$ cat config.mk
export PLATFORM = asap7
export DESIGN_NAME = riscv_lsu
export DESIGN_NICKNAME = d
export VERILOG_FILES = /design/src/rtl/riscv_lsu_pkg.sv /design/src/rtl/riscv_lsu_lane.sv /design/src/rtl/riscv_lsu.sv
export SDC_FILE = /design/constraint.sdc
export NUM_CORES = 1
export LEC_CHECK = 0
export ABC_AREA = 1
export BUFFER_PORTS_ARGS = -buffer_cell BUFx2_ASAP7_75t_R
export CORE_ASPECT_RATIO = 1.1
export CORE_UTILIZATION = 53
export CORNER = TC
export DETAILED_ROUTE_END_ITERATION = 6
export PLACE_DENSITY = 0.89
export SYNTH_ARGS = -nofsm -noshare
export SYNTH_HDL_FRONTEND = slang
export SYNTH_SLANG_ARGS = --single-unit
$ cat constraint.sdc
# times in ps, capacitances in fF
create_clock -name clk -period 320 [get_ports clk]
set_clock_uncertainty 15 [all_clocks]
set_input_delay 16 -clock clk [delete_from_list [all_inputs] [get_ports clk]]
set_output_delay 16 -clock clk [all_outputs]
set_load 0.5 [all_outputs]
$ cat src/rtl/riscv_lsu_pkg.sv
// riscv_lsu shared definitions.
// funct3 encodings, FSM states and default widths.
package riscv_lsu_pkg;

   localparam int LSU_MEM_AW = 13;
   localparam int LSU_XLEN   = 32;

   localparam logic [2:0] F3_B  = 3'b000;
   localparam logic [2:0] F3_H  = 3'b001;
   localparam logic [2:0] F3_W  = 3'b010;
   localparam logic [2:0] F3_BU = 3'b100;
   localparam logic [2:0] F3_HU = 3'b101;

   typedef enum logic [2:0] {
      S_IDLE,
      S_FAULT,
      S_LD_RD,
      S_LD_RESP,
      S_ST_WR,
      S_RMW_RD,
      S_RMW_WR
   } lsu_state_e;

endpackage

$ cat src/rtl/riscv_lsu_lane.sv
// riscv_lsu lane alignment.
// Load lane extract/extend and sub-word store merge.
module lsu_lane_align
   import riscv_lsu_pkg::*;
#(
   parameter int XLEN = LSU_XLEN
) (
   input  logic [2:0]      funct3_i,
   input  logic [1:0]      off_i,
   input  logic [XLEN-1:0] rdata_i,
   input  logic [15:0]     wdata_i,
   output logic [XLEN-1:0] ld_data_o,
   output logic [XLEN-1:0] st_data_o
);

   logic [7:0]  byte_s;
   logic [15:0] half_s;

   // pick the addressed byte and halfword lanes
   always_comb begin
      byte_s = rdata_i[{off_i, 3'b000} +: 8];
      half_s = rdata_i[{off_i[1], 4'b0000} +: 16];
   end

   // extend the selected lane for the load response
   always_comb begin
      unique case (funct3_i)
         F3_B:    ld_data_o = {{(XLEN-8){byte_s[7]}}, byte_s};
         F3_BU:   ld_data_o = {{(XLEN-8){1'b0}}, byte_s};
         F3_H:    ld_data_o = {{(XLEN-16){half_s[15]}}, half_s};
         F3_HU:   ld_data_o = {{(XLEN-16){1'b0}}, half_s};
         default: ld_data_o = rdata_i;
      endcase
   end

   // replace only the target lane of the old word
   always_comb begin
      st_data_o = rdata_i;
      if (funct3_i == F3_B)
         st_data_o[{off_i, 3'b000} +: 8] = wdata_i[7:0];
      else if (funct3_i == F3_H)
         st_data_o[{off_i[1], 4'b0000} +: 16] = wdata_i;
   end

endmodule

$ cat src/rtl/riscv_lsu.sv
// riscv_lsu: RV32I load/store unit.
// Word memory initiator with RMW for SB/SH.
module riscv_lsu
   import riscv_lsu_pkg::*;
#(
   parameter int MEM_AW = LSU_MEM_AW,
   parameter int XLEN   = LSU_XLEN
) (
   input  logic              clk,
   input  logic              reset,
   input  logic              req_valid,
   output logic              req_ready,
   input  logic              req_store,
   input  logic [2:0]        req_funct3,
   input  logic [XLEN-1:0]   req_addr,
   input  logic [XLEN-1:0]   req_wdata,
   output logic              resp_valid,
   output logic [XLEN-1:0]   resp_rdata,
   output logic              resp_fault,
   output logic [MEM_AW-1:0] mem_addr,
   output logic [XLEN-1:0]   mem_wdata,
   output logic              mem_re,
   output logic              mem_we,
   input  logic [XLEN-1:0]   mem_rdata
);

   lsu_state_e          state_q;
   logic                store_q;
   logic [2:0]          f3_q;
   logic [MEM_AW+1:0]   addr_q;
   logic [XLEN-1:0]     wdata_q;

   logic                mis, oor, ill, acc_fault;
   logic [XLEN-1:0]     ld_data, st_data;

   // request checks evaluated at accept time
   always_comb begin
      mis = (req_funct3[1:0] == 2'b01 && req_addr[0]) ||
            (req_funct3[1:0] == 2'b10 && req_addr[1:0] != 2'b00);
      oor = |req_addr[XLEN-1:MEM_AW+2];
      unique case (req_funct3)
         F3_B, F3_H, F3_W: ill = 1'b0;
         F3_BU, F3_HU:     ill = req_store;
         default:          ill = 1'b1;
      endcase
      acc_fault = mis | oor | ill;
   end

   // FSM and latched request
   always_ff @(posedge clk) begin
      if (reset) begin
         state_q <= S_IDLE;
         store_q <= 1'b0;
         f3_q    <= 3'b000;
         addr_q  <= '0;
         wdata_q <= '0;
      end else begin
         unique case (state_q)
            S_IDLE: begin
               if (req_valid) begin
                  store_q <= req_store;
                  f3_q    <= req_funct3;
                  addr_q  <= req_addr[MEM_AW+1:0];
                  wdata_q <= req_wdata;
                  if (acc_fault)
                     state_q <= S_FAULT;
                  else if (!req_store)
                     state_q <= S_LD_RD;
                  else if (req_funct3 == F3_W)
                     state_q <= S_ST_WR;
                  else
                     state_q <= S_RMW_RD;
               end
            end
            S_LD_RD:  state_q <= S_LD_RESP;
            S_RMW_RD: state_q <= S_RMW_WR;
            default:  state_q <= S_IDLE;
         endcase
      end
   end

   lsu_lane_align #(.XLEN(XLEN)) u_align (
      .funct3_i  (f3_q),
      .off_i     (addr_q[1:0]),
      .rdata_i   (mem_rdata),
      .wdata_i   (wdata_q[15:0]),
      .ld_data_o (ld_data),
      .st_data_o (st_data)
   );

   // outputs decoded from state and latched request only
   always_comb begin
      req_ready  = 1'b0;
      resp_valid = 1'b0;
      resp_fault = 1'b0;
      resp_rdata = '0;
      mem_addr   = '0;
      mem_wdata  = '0;
      mem_re     = 1'b0;
      mem_we     = 1'b0;
      unique case (state_q)
         S_IDLE: req_ready = 1'b1;
         S_FAULT: begin
            resp_valid = 1'b1;
            resp_fault = 1'b1;
         end
         S_LD_RD: begin
            mem_addr = addr_q[MEM_AW+1:2];
            mem_re   = 1'b1;
         end
         S_LD_RESP: begin
            mem_addr   = addr_q[MEM_AW+1:2];
            resp_valid = 1'b1;
            resp_rdata = store_q ? '0 : ld_data;
         end
         S_ST_WR: begin
            mem_addr   = addr_q[MEM_AW+1:2];
            mem_we     = 1'b1;
            mem_wdata  = wdata_q;
            resp_valid = 1'b1;
         end
         S_RMW_RD: begin
            mem_addr = addr_q[MEM_AW+1:2];
            mem_re   = 1'b1;
         end
         S_RMW_WR: begin
            mem_addr   = addr_q[MEM_AW+1:2];
            mem_we     = 1'b1;
            mem_wdata  = st_data;
            resp_valid = 1'b1;
         end
         default: ;
      endcase
   end

endmodule

# Yosys cells after proc, flatten, opt, wreduce, memory -nomap -nowiden
# Cells that the tools add are included.
[word_totals] latch_bits=0 elab_cells=66 rom_bits=0 ff_bits=54 memories=0 mem_bits_rw=0 inputBits=103 out_inout_bits=82
[classes] mux=20 bitwise_logic=2 n_lt_le_gt_ge=0 reduce_logical=15 shifts=6 div=0 eq_ne=16 n_addsub=2 multipliers=0
[ops] op="$mux 32" count=4
[ops] op="$pmux 32 s4" count=1
[ops] op="$bwmux 32" count=2
[ops] op="$pmux 32 s2" count=1
[ops] op="$shift 16x7->32 const A" count=1
[ops] op="$shift 8x7->32 const A" count=1
[ops] op="$shiftx 16x7->32" count=1
[ops] op="$shiftx 32x6->16" count=1
[ops] op="$shiftx 32x6->8" count=1
[ops] op="$shiftx 8x7->32" count=1
[ops] op="$eq 3x3->1 const B" count=7
[ops] op="$reduce_or 17->1" count=1
[ops] op="$neg 5->7" count=2
[ops] op="$mux 13" count=1
[ops] op="$eq 3x1->1 const B" count=3
[ops] op="$eq 3x2->1 const B" count=3
[ops] op="$logic_not 3->1" count=3
[ops] op="$mux 3" count=3
[ops] op="$pmux 3 s3" count=1
[ops] op="$mux 1" count=6
[ops] op="$reduce_or 2->1" count=3
[ops] op="$reduce_or 5->1" count=1
[ops] op="$reduce_or 4->1" count=1
[ops] op="$reduce_or 3->1" count=1
[ops] op="other kinds (9)" count=11

# Longest topological paths before layout
# Gate-level depths: netlist of run 1.
[depth] ltp_word=8 depth_mapped=8 mapped_depth_nobuf=7

# Modules after synthesis
# A second synthesis of run 1 with hierarchy kept.
[hier_totals] cells_unflattened=745 area_unflattened_um2=86.970
[by_module_without_submodules] module="riscv_lsu" seq_area_each_um2=15.746 instances=1 area_each_um2=44.761 cells_per_inst=363
[by_module_without_submodules] module="lsu_lane_align" seq_area_each_um2=0.000 instances=1 area_each_um2=42.209 cells_per_inst=382

# Worst setup path before layout of run 1
# OpenSTA, ideal clock, no wires.
[synth_path] path_type="register to output" start="register addr_q[0]" end="output resp_rdata[21]" setup_slack_ps=60.8 t_arrival_ps=228.2 n_path_buf=2 required_ps=289.0 path_stages_with_launch=9 cell_sequence="DFFHQNx1 -> BUFx12f -> INVx4 -> NOR2x2 -> AOI22x1 -> NAND2x2 -> AOI22x1 -> BUFx6f -> AOI21x1"
[synth_between] elab_chain_len=4
[synth_rtl] item="start, declared" line="riscv_lsu.sv:30" text="logic [MEM_AW+1:0] addr_q;"
[synth_rtl] item="start signal, assigned" line="riscv_lsu.sv:63" text="addr_q <= req_addr[MEM_AW+1:0];"
[synth_rtl] item="$shiftx 32x6->8" line="riscv_lsu_lane.sv:21" text="byte_s = rdata_i[{off_i, 3'b000} +: 8];"
[synth_rtl] item="$pmux 32 s4" line="riscv_lsu_lane.sv:27" text="unique case (funct3_i)"
[synth_rtl] item="$mux 32" line="riscv_lsu.sv:114" text="resp_rdata = store_q ? '0 : ld_data;"
[synth_rtl] item="$mux 32" line="riscv_lsu.sv:101" text="unique case (state_q)"
[synth_rtl] item="end, declared" line="riscv_lsu.sv:18" text="output logic [XLEN-1:0] resp_rdata,"
# Every way passes these cells.

# Final worst setup path of run 1
[layout_path] start="register f3_q[1]" end="output mem_wdata[8]"
[layout_between] elab_chain_len=4 word_cells_on_any_way=5 classes_between="eq/ne: 1; mux: 3; reduce/logical: 1"
[layout_rtl] item="start, declared" line="riscv_lsu.sv:29" text="logic [2:0] f3_q;"
[layout_rtl] item="start signal, assigned" line="riscv_lsu.sv:62" text="f3_q <= req_funct3;"
[layout_rtl] item="$eq 3x1->1" line="riscv_lsu_lane.sv:41" text="else if (funct3_i == F3_H)"
[layout_rtl] item="$mux 32" line="riscv_lsu_lane.sv:41"
[layout_rtl] item="$mux 32 (*)" line="riscv_lsu_lane.sv:39" text="if (funct3_i == F3_B)"
[layout_rtl] item="$pmux 32 s2 (*)" line="riscv_lsu.sv:101"
[layout_rtl] item="end, declared" line="riscv_lsu.sv:21" text="output logic [XLEN-1:0] mem_wdata,"
# Every way passes the cells marked *; elsewhere a longest branch is shown, timed or not.

==> impl_metrics.env, run 1 <==
export IMPL_outcome="finished, violations left"
export IMPL_violations="setup timing"
export IMPL_grt_pass1_vias=6893
export IMPL_dp_final_hpwl_um=1434
export IMPL_io_buffers=184
export IMPL_fp_dieW_um=13.08
export IMPL_synthDistinctLibCells=28
export IMPL_vias_per_cell=7.111
export IMPL_first_pass_iters=5
export IMPL_avgSynthCellArea_um2=0.1111
export IMPL_io_pins=185
export IMPL_areaGrowthSynthToFinish_pct=42.43
export IMPL_yosys_warnings=1
export IMPL_cp_cell_sequence="AND3x4 -> BUFx12f -> OAI21x1 -> BUFx6f -> AOI21x1 -> OAI21x1 -> OAI21x1 -> BUFx3"
export IMPL_timing_rr_end="wdata_q[12]$_SDFFE_PP0P_"
export IMPL_clockRootBuffer="BUFx4"
export IMPL_postRouteAntennaNets=0
export IMPL_max_clock_freq_mhz=2923
export IMPL_yosys_area_top_type="DFFHQNx1"
export IMPL_cts_tree="done"
export IMPL_min_delay_start="req_addr[8]"
export IMPL_r2r_start="state_q[1]$_SDFFE_PP0P_"
export IMPL_h_tree_depth=2
export IMPL_drtIter0Drc=118
export IMPL_crit_fanout=8
export IMPL_rsz0062_at_grt="yes"
export IMPL_start_util_pct=54.67
export IMPL_cts_clk_slew_worst_paths_ps=29
export IMPL_grt_use_m4_pct=4.921
export IMPL_clock_path_buffers=2
export IMPL_cts_sinks=54
export IMPL_min_to="addr_q[8]$_SDFFE_PP0P_"
export IMPL_ir_drop_v=0.003229
export IMPL_grt_start_max_net_pins=34
export IMPL_setup_viol=64
export IMPL_power_density_nw_per_um2=5976
export IMPL_synth_ff_type="DFFHQNx1"
export IMPL_die_h_um=14.19
export IMPL_final_hold_viol_count=0
export IMPL_ys_top_cells_by_area="DFFHQNx1, NAND2x1, AOI21x1"
export IMPL_numCtsBuffers=5
export IMPL_synth_seq_cells=54
export IMPL_final_util_pct=77.86
export IMPL_cp_end_kind="output pin"
export IMPL_clock_latency_ps=59
export IMPL_min_path_type="in -> reg"
export IMPL_worstPathRequired_ps=289
export IMPL_ys_seq_area_share_pct=22.01
export IMPL_routabilityCongestion=0.5855
export IMPL_synthesis_nets=747
export IMPL_fp_coreArea_um2=130.9
export IMPL_grt_pass1_wl_um=3382
export IMPL_setup_ws_ps=-22.14
export IMPL_hold_path_depth=4
export IMPL_cp_arrival_ps=311
export IMPL_cp_slowest_stage_delay_ps=75
export IMPL_grt_use_m3_pct=30.15
export IMPL_slew_headroom_pct=61.92
export IMPL_p_leak_nw=102.8
export IMPL_num_rows=44
export IMPL_wirelength_um=2254
export IMPL_fin_crit_sh_pct=106.9
export IMPL_fin_nets=1065
export IMPL_rrSetupSlack_ps=8
export IMPL_synthCells=644
export IMPL_yosysMostFrequentCell="NAND2x1"
export IMPL_fin_setup_tns_ps=-944.2
export IMPL_grt_overflow_total=0
export IMPL_grt_util_all_layers_pct=14.25
export IMPL_slowest_stage="DFFHQNx1"
export IMPL_grt_busiest_layer="M3"
export IMPL_synth_area_um2=71.54
export IMPL_grt_use_m2_pct=29.55
export IMPL_post_drt_wl_per_cell_um=2.145
export IMPL_tightest_slew_ps=121.9
export IMPL_path_class="reg -> out"
export IMPL_vias=7474
export IMPL_drc_errors=0
export IMPL_async_reset_ff_share_pct=0
export IMPL_crit_top_cell="OAI21x1"
export IMPL_layout_drive_gt1_share_pct=53.27
export IMPL_synth_common_cells="NAND2x1, INVx1, AOI21x1"
export IMPL_fin_crit_ps=342.1
export IMPL_num_antenna_cells=0
export IMPL_startpoint_type="flip-flop"
export IMPL_max_cap_violations=0
export IMPL_netlist_area_leader_share_pct=22.01
export IMPL_die_area_um2=185.5
export IMPL_slew_viol_final=0
export IMPL_rr_worst_depth=7
==> per-stage QoR <==
step	power [mW]	setup WS, ps	hold WS, ps	instance area, µm²	std cells
floorplan	0.3985	60.76	14.71	71.54	644
global placement	0.4315	27.40	33.32	85.10	889
detailed placement	0.4332	22.02	33.46	85.10	889
CTS	0.5893	-16.82	2.606	99.61	1039
global route	0.6224	-28.47	1.959	101.9	1051
finish	0.6089	-22.14	3.669	101.9	1051
==> power by group <==
group          internal [mW]  switching (mW)  leakage, nW
clock network         0.0504          0.0624         1.11
logic                  0.129           0.134         89.4
registers              0.216          0.0162         12.3
==> cell usage in the layout (no fill, tap or decap) <==
cell type  Yosys  layout
AND3x1        12      11
BUFx2         26     228
DFFHQNx2       0       2
BUFx6f         5      28
INVx6          0       1
OAI21x1       60      61
AO22x1         1       1
OR3x1         10      10
BUFx4f         3       1
AOI22x1       10      10
DFFHQNx1      54      52
OR3x2          0       1
NOR2x1        28      22
BUFx12f        3       4
INVx3          1       1
BUFx10         0       2
NOR2x2         3       9
AND2x2        28      28
INVx2          3       8
AOI21x1       62      62
NAND2x2        4       8
OA21x2        26      27
OR4x1          1       1
AND3x4         0       2
BUFx3         14      98
AO21x2         0       1
AND3x2         2       1
BUFx4          0       6
OA211x2       54      54
INVx4          2       2
OR2x2          1       1
NAND3x1        2       2
INVx1         68      62
AO21x1        46      45
NAND2x1      115     111
==> repair_timing <==
action                                  in CTS  in global routing
pin swaps                                   28                 35
endpoints found under the setup margin      77                 77
hold buffers                               108                  0
setup buffers                               26                 12
gates resized for setup                     91                 43
endpoints found under the hold margin       54                  0
gates cloned                                 8                  1
==> logic make-up (layout without fill, tap and decap cells) <==
group / after synthesis / after routing / share of synthesized area (%)
AO/OA/AOI/OAI: 259 / 261 / 40.25
AND/OR/NAND/NOR: 206 / 207 / 26.02
buffers and inverters: 125 / 441 / 11.72
flip-flops: 54 / 54 / 22.01
==> routing by layer <==
metal / wire length, µm / part of all wire, %
M2: 686 / 30
M3: 1127 / 50
M4: 315 / 14
M5: 124 / 5.5
M6: 0 / 0
M7: 0 / 0
==> state kept, by name, summed over array words and instances (netlist names) <==
register and count:
addr_q 15, f3_q 3, state_q 3, store_q 1, wdata_q 32
==> final cells by class <==
class                           count  area [µm²]
Clock buffer                        8      0.9040
Fill cell                         520       28.97
Inverter                           74       3.543
Multi-Input combinational cell    468       48.55
Sequential cell                    54       15.78
Tap cell                           88       2.566
Timing Repair Buffer              359       30.56
==> critical path, delay by kind of cell (launching register included) <==
kind                   cells  cell delay [ps]
AO/OA/AOI/OAI              4               60
AND/OR/NAND/NOR            1               45
buffers and inverters      3               67
flip-flops                 1               75
==> worst max-delay path by stage <==
stage | startpoint | endpoint | slack (ps)
3_5_place_dp | addr_q[0]$_SDFFE_PP0P_ | resp_rdata[21] | 22
6_report | f3_q[1]$_SDFFE_PP0P_ | mem_wdata[8] | -22
4_1_cts | f3_q[1]$_SDFFE_PP0P_ | resp_rdata[3] | -17
2_1_floorplan | addr_q[0]$_SDFFE_PP0P_ | resp_rdata[21] | 61
3_3_place_gp | addr_q[0]$_SDFFE_PP0P_ | resp_rdata[28] | 27
5_1_grt | f3_q[0]$_SDFFE_PP0P_ | mem_wdata[23] | -28
Note: power is estimated with default switching activity, not from simulation.
==> run 2: changes to the inputs <==
--- a/config.mk
+++ b/config.mk
@@ -12,6 +12,7 @@
 export CORNER = TC
 export DETAILED_ROUTE_END_ITERATION = 6
 export PLACE_DENSITY = 0.89
+export SETUP_SLACK_MARGIN = 30.0
 export SYNTH_ARGS = -nofsm -noshare
 export SYNTH_HDL_FRONTEND = slang
 export SYNTH_SLANG_ARGS = --single-unit
==> run 2 against run 1 <==
  * The flow still finishes with violations (setup timing)
  * Sequential share of layout area rose by 0.19 points
  * Count of clock-buffer cells in the layout is the same
  * Global-route usage grew 0.13 points
  * Largest cell class unchanged
  * Largest power group unchanged
  * Highest routed layer unchanged
==> impl_metrics.env, run 2 (same netlist as run 1, synthesis figures left out) <==
export IMPL_outcome="finished, violations left"
export IMPL_violations="setup timing"
export IMPL_final_hold_viol_count=0
export IMPL_fin_area_um2=100.6
export IMPL_startpoint_type="flip-flop"
export IMPL_first_pass_iters=4
export IMPL_die_area_um2=185.5
export IMPL_grt_overflow_total=0
export IMPL_p_total_uw=602.0
export IMPL_slew_headroom_pct=62.53
export IMPL_grt_pass1_wl_um=3393
export IMPL_numCtsBuffers=5
export IMPL_regMostFlops="wdata_q"
export IMPL_fin_crit_sh_pct=106.5
export IMPL_cts_clk_slew_worst_paths_ps=29
export IMPL_path_class="reg -> out"
export IMPL_final_cell_mix="BUFx2, NAND2x1, BUFx3"
export IMPL_io_buffers=184
export IMPL_cts_sinks=54
export IMPL_num_antenna_cells=0
export IMPL_slew_viol_final=0
export IMPL_drc_errors=0
export IMPL_rsz0062_at_grt="yes"
export IMPL_cp_arrival_ps=310
export IMPL_drtIter0Drc=130
export IMPL_fillers=546
export IMPL_cp_end_kind="output pin"
export IMPL_h_tree_depth=2
export IMPL_fp_coreArea_um2=130.9
export IMPL_vias=7330
export IMPL_areaGrowthSynthToFinish_pct=40.68
export IMPL_max_clock_freq_mhz=2934
export IMPL_largest_reg_flops=32
export IMPL_postRouteAntennaNets=0
export IMPL_vias_per_cell=7.014
export IMPL_multi_input_area_um2=48.03
export IMPL_num_rows=44
export IMPL_power_density_nw_per_um2=5981
export IMPL_start_util_pct=54.67
export IMPL_die_h_um=14.19
export IMPL_grt_util_all_layers_pct=14.38
export IMPL_max_cap_violations=0
export IMPL_layout_drive_gt1_share_pct=52.14
export IMPL_io_pins=185
export IMPL_worstPathRequired_ps=289
export IMPL_dp_final_hpwl_um=1434
export IMPL_fin_setup_tns_ps=-1016
export IMPL_fin_crit_ps=340.9
export IMPL_wirelength_um=2204
export IMPL_regArea_um2=15.78
export IMPL_setup_ws_ps=-20.88
export IMPL_clock_latency_ps=59
export IMPL_tightest_slew_ps=119.9
export IMPL_postPlaceCellArea_um2=85.10
export IMPL_clockRootBuffer="BUFx4"
export IMPL_top_regs="wdata_q: 32 flops, addr_q: 15 flops"
export IMPL_ir_drop_v=0.003321
export IMPL_min_path_type="in -> reg"
export IMPL_p_leak_nw=100.8
export IMPL_fp_dieW_um=13.08
export IMPL_fin_nets=1059
export IMPL_post_drt_wl_per_cell_um=2.109
export IMPL_grt_pass1_vias=6951
export IMPL_routabilityCongestion=0.5855
export IMPL_crit_fanout=8
export IMPL_preCtsSetupSlack_ps=22.02
export IMPL_final_common_cell="BUFx2"
export IMPL_grt_start_max_net_pins=34
export IMPL_setup_viol=77
export IMPL_clock_path_buffers=2
export IMPL_cts_tree="done"
==> run 2: cell type report <==
cell class,instances,share of cell area (%)
Multi-Input combinational cell,467,47.72
Inverter,74,3.477
Clock buffer,8,0.8982
Sequential cell,54,15.67
Tap cell,88,2.550
Timing Repair Buffer,354,29.68
==> run 2: report_power, final <==
part	switching, mW	internal [mW]	total, mW
Sequential	0.0154	0.216	0.232
Combinational	0.132	0.126	0.258
Clock	0.0620	0.0503	0.112
==> run 2: final timing paths <==
path	cells past startpoint	end	startpoint	slack (ps)
worst min-delay path	4	addr_q[11]$_SDFFE_PP0P_	req_addr[11]	4
worst max-delay path	8	mem_wdata[20]	f3_q[1]$_SDFFE_PP0P_	-21
worst min register to register	2	wdata_q[19]$_SDFFE_PP0P_	wdata_q[19]$_SDFFE_PP0P_	68
worst max register to register	6	wdata_q[12]$_SDFFE_PP0P_	state_q[1]$_SDFFE_PP0P_	36
==> run 2: worst max-delay path, stage by stage (launching register included) <==
cell and delay (ps):
DFFHQNx1 71, BUFx3 29, AND3x4 29, NAND2x2 22, BUFx6f 29, NOR2x1 14, OAI21x1 18, OAI21x1 14
BUFx2 22
==> run 2: stage by stage <==
| stage | utilization (%) | hold WS [ps] | instances |
|---|---|---|---|
| after global placement | 65.03 | 33.32 | 889 |
| after floorplan | - | 14.71 | 644 |
| after detailed placement | 65.03 | 33.46 | 889 |
| final | 76.91 | 4.179 | 1045 |
| after CTS | 76.41 | 2.606 | 1041 |
| after global routing | 76.91 | 1.532 | 1045 |
==> run 2: timing repair <==
item                                   in CTS  in global routing
endpoints found under the hold margin      54                  0
hold buffers                              108                  0
setup endpoints to repair                  78                112
pin swaps                                  29                 12
gates resized for setup                   111                  8
setup buffers                              28                  4
gates cloned                                8                  0
==> run 2: layer usage <==
metal	GRT usage [%]	vias up	share of wire (%)	wire (µm)
M1	-	2786	-	-
M2	28.45	3779	30	664
M3	30.58	641	50	1095
M4	5.359	124	14	315
M5	5.232	0	5.8	128
M6	0	0	0	0
M7	0	-	0	0
==> run 3: changes to the inputs <==
==> constraint.sdc (replaced) <==
# times in ps, capacitances in fF
create_clock -name clk -period 363 [get_ports clk]
set_clock_uncertainty 15 [all_clocks]
set_input_delay 18.15 -clock clk [delete_from_list [all_inputs] [get_ports clk]]
set_output_delay 18.15 -clock clk [all_outputs]
set_load 0.5 [all_outputs]
==> run 3 against run 2 <==
  * The flow now finishes without violations
  * Count of clock-buffer cells in the layout is 2 lower
  * Combinational power fell by 17%
  * First-iteration DRC count down 4.6%
  * Global-route usage down 0.93 points
  * Core utilization is 2.2 points lower
  * Power shrank 14%
  * Sequential share of layout area is 0.45 points higher
  * Register-to-register slack improved by 20 ps
  * Critical path type unchanged
  * Critical endpoint is now mem_wdata[14]
  * Largest cell class unchanged
  * Highest routed layer unchanged
==> impl_metrics.env, run 3 (same netlist as run 1, synthesis figures left out) <==
export IMPL_outcome="finished, final reports clean"
export IMPL_p_total_uw=517.0
export IMPL_max_clock_freq_mhz=2937
export IMPL_dp_final_hpwl_um=1451
export IMPL_setup_viol=0
export IMPL_vias_per_cell=6.927
export IMPL_clock_path_buffers=2
export IMPL_slew_headroom_pct=63.45
export IMPL_fp_coreArea_um2=130.9
export IMPL_h_tree_depth=2
export IMPL_final_hold_viol_count=0
export IMPL_cp_slowest_stage_delay_ps=65
export IMPL_final_cell_mix="BUFx2, NAND2x1, INVx1"
export IMPL_die_area_um2=185.5
export IMPL_numCtsBuffers=5
export IMPL_startpoint_type="flip-flop"
export IMPL_clockRootBuffer="BUFx4"
export IMPL_fin_setup_tns_ps=0
export IMPL_ir_drop_v=0.002579
export IMPL_grt_pass1_wl_um=3216
export IMPL_regMostFlops="wdata_q"
export IMPL_fin_crit_ps=340.5
export IMPL_die_h_um=14.19
export IMPL_postRouteAntennaNets=0
export IMPL_drtIter0Drc=124
export IMPL_grt_pass1_vias=6663
export IMPL_cp_arrival_ps=307
export IMPL_top_regs="wdata_q: 32 flops, addr_q: 15 flops"
export IMPL_crit_fanout=10
export IMPL_fin_area_um2=97.83
export IMPL_start_util_pct=54.67
export IMPL_areaGrowthSynthToFinish_pct=36.74
export IMPL_path_class="reg -> out"
export IMPL_max_cap_violations=0
export IMPL_routabilityCongestion=0.6083
export IMPL_postPlaceCellArea_um2=84.02
export IMPL_p_leak_nw=94.02
export IMPL_crit_buf_inv=3
export IMPL_io_pins=185
export IMPL_cp_end_kind="output pin"
export IMPL_drc_errors=0
export IMPL_cp_cell_sequence="BUFx6f -> BUFx3 -> OA211x2 -> AOI21x1 -> OAI21x1 -> OAI21x1 -> BUFx2"
export IMPL_fp_dieW_um=13.08
export IMPL_finalHoldWorstSlack_ps=3.794
export IMPL_post_drt_wl_per_cell_um=2.063
export IMPL_rsz0062_at_grt="yes"
export IMPL_vias=7135
export IMPL_num_rows=44
export IMPL_fin_crit_sh_pct=93.81
export IMPL_min_path_type="in -> reg"
export IMPL_final_common_cell="BUFx2"
export IMPL_slowest_stage="DFFHQNx1"
export IMPL_cts_sinks=54
export IMPL_first_pass_iters=4
export IMPL_num_antenna_cells=0
export IMPL_power_density_nw_per_um2=5284
export IMPL_cts_clk_slew_worst_paths_ps=31
export IMPL_preCtsSetupSlack_ps=38.14
export IMPL_cts_tree="done"
export IMPL_layout_drive_gt1_share_pct=51.38
export IMPL_io_buffers=184
export IMPL_slew_viol_final=0
export IMPL_worstPathRequired_ps=330
export IMPL_crit_top_cell="OAI21x1"
export IMPL_setup_ws_ps=22.48
export IMPL_grt_util_all_layers_pct=13.45
export IMPL_fillers=590
export IMPL_cpLargestDelayFamily="compound AO/OA/AOI/OAI gates"
export IMPL_tightest_slew_ps=117.0
export IMPL_grt_overflow_total=0
export IMPL_clock_latency_ps=59
export IMPL_wirelength_um=2125
export IMPL_grt_start_max_net_pins=67
export IMPL_regArea_um2=15.78
export IMPL_multi_input_area_um2=48.03
export IMPL_fin_nets=1044
export IMPL_largest_reg_flops=32
run 3: cell types whose count changed in the layout (fill, tap and decap cells not counted), moves of 2 or more:
| cell | change |
|---|---|
| BUFx3 | -55 |
| BUFx2 | +49 |
| INVx3 | +2 |
| BUFx6f | -11 |
run 3: layout make-up:
cell class                      instances  area share [%]
Clock buffer                            6          0.7303
Clock inverter                          2          0.1937
Inverter                               74           3.562
Multi-Input combinational cell        467           49.09
Sequential cell                        54           16.13
Tap cell                               88           2.623
Timing Repair Buffer                  339           27.68
run 3: worst register-to-register path: stages (launching register included):
cell and delay (ps):
DFFHQNx1 78, BUFx3 29, AND3x1 39, NAND2x2 16, BUFx6f 45, NAND2x1 45, OA211x2 30
run 3: path summary, 6_finish.rpt:
kind         slack [ps]                       end                startpoint  cells after the start
max                  22             mem_wdata[14]      f3_q[1]$_SDFFE_PP0P_                      7
min                   4  wdata_q[17]$_SDFFE_PP0P_             req_wdata[17]                      4
max reg2reg          57  wdata_q[16]$_SDFFE_PP0P_   state_q[2]$_SDFFE_PP0P_                      6
min reg2reg          68  wdata_q[25]$_SDFFE_PP0P_  wdata_q[25]$_SDFFE_PP0P_                      2
run 3: what timing repair did:
item,4_1_cts,5_1_grt
gates cloned,3,2
hold buffers,109,0
endpoints found under the setup margin,64,64
setup buffers,18,10
pin swaps,3,11
gates resized for setup,26,39
hold endpoints to repair,54,0
run 3: where the power goes:
group | internal, mW | switching (mW) | total (mW) | leakage (nW)
clock | 0.0399 | 0.0598 | 0.0997 | 1.13
sequential | 0.191 | 0.0130 | 0.204 | 12.3
combinational | 0.101 | 0.112 | 0.214 | 80.5
run 3: layer usage:
| metal | track usage, % | wire length (µm) | up-vias |
|---|---|---|---|
| M1 | - | - | 2756 |
| M5 | 4.177 | 112 | 0 |
| M3 | 27.84 | 1028 | 621 |
| M7 | 0 | 0 | - |
| M2 | 28.30 | 663 | 3652 |
| M6 | 0 | 0 | 0 |
| M4 | 4.878 | 321 | 106 |
run 3: stage by stage:
step | cells | utilization, %
4_1_cts | 1018 | 73.18
2_1_floorplan | 644 | -
3_3_place_gp | 880 | 64.20
3_5_place_dp | 880 | 64.20
6_report | 1030 | 74.75
5_1_grt | 1030 | 74.75
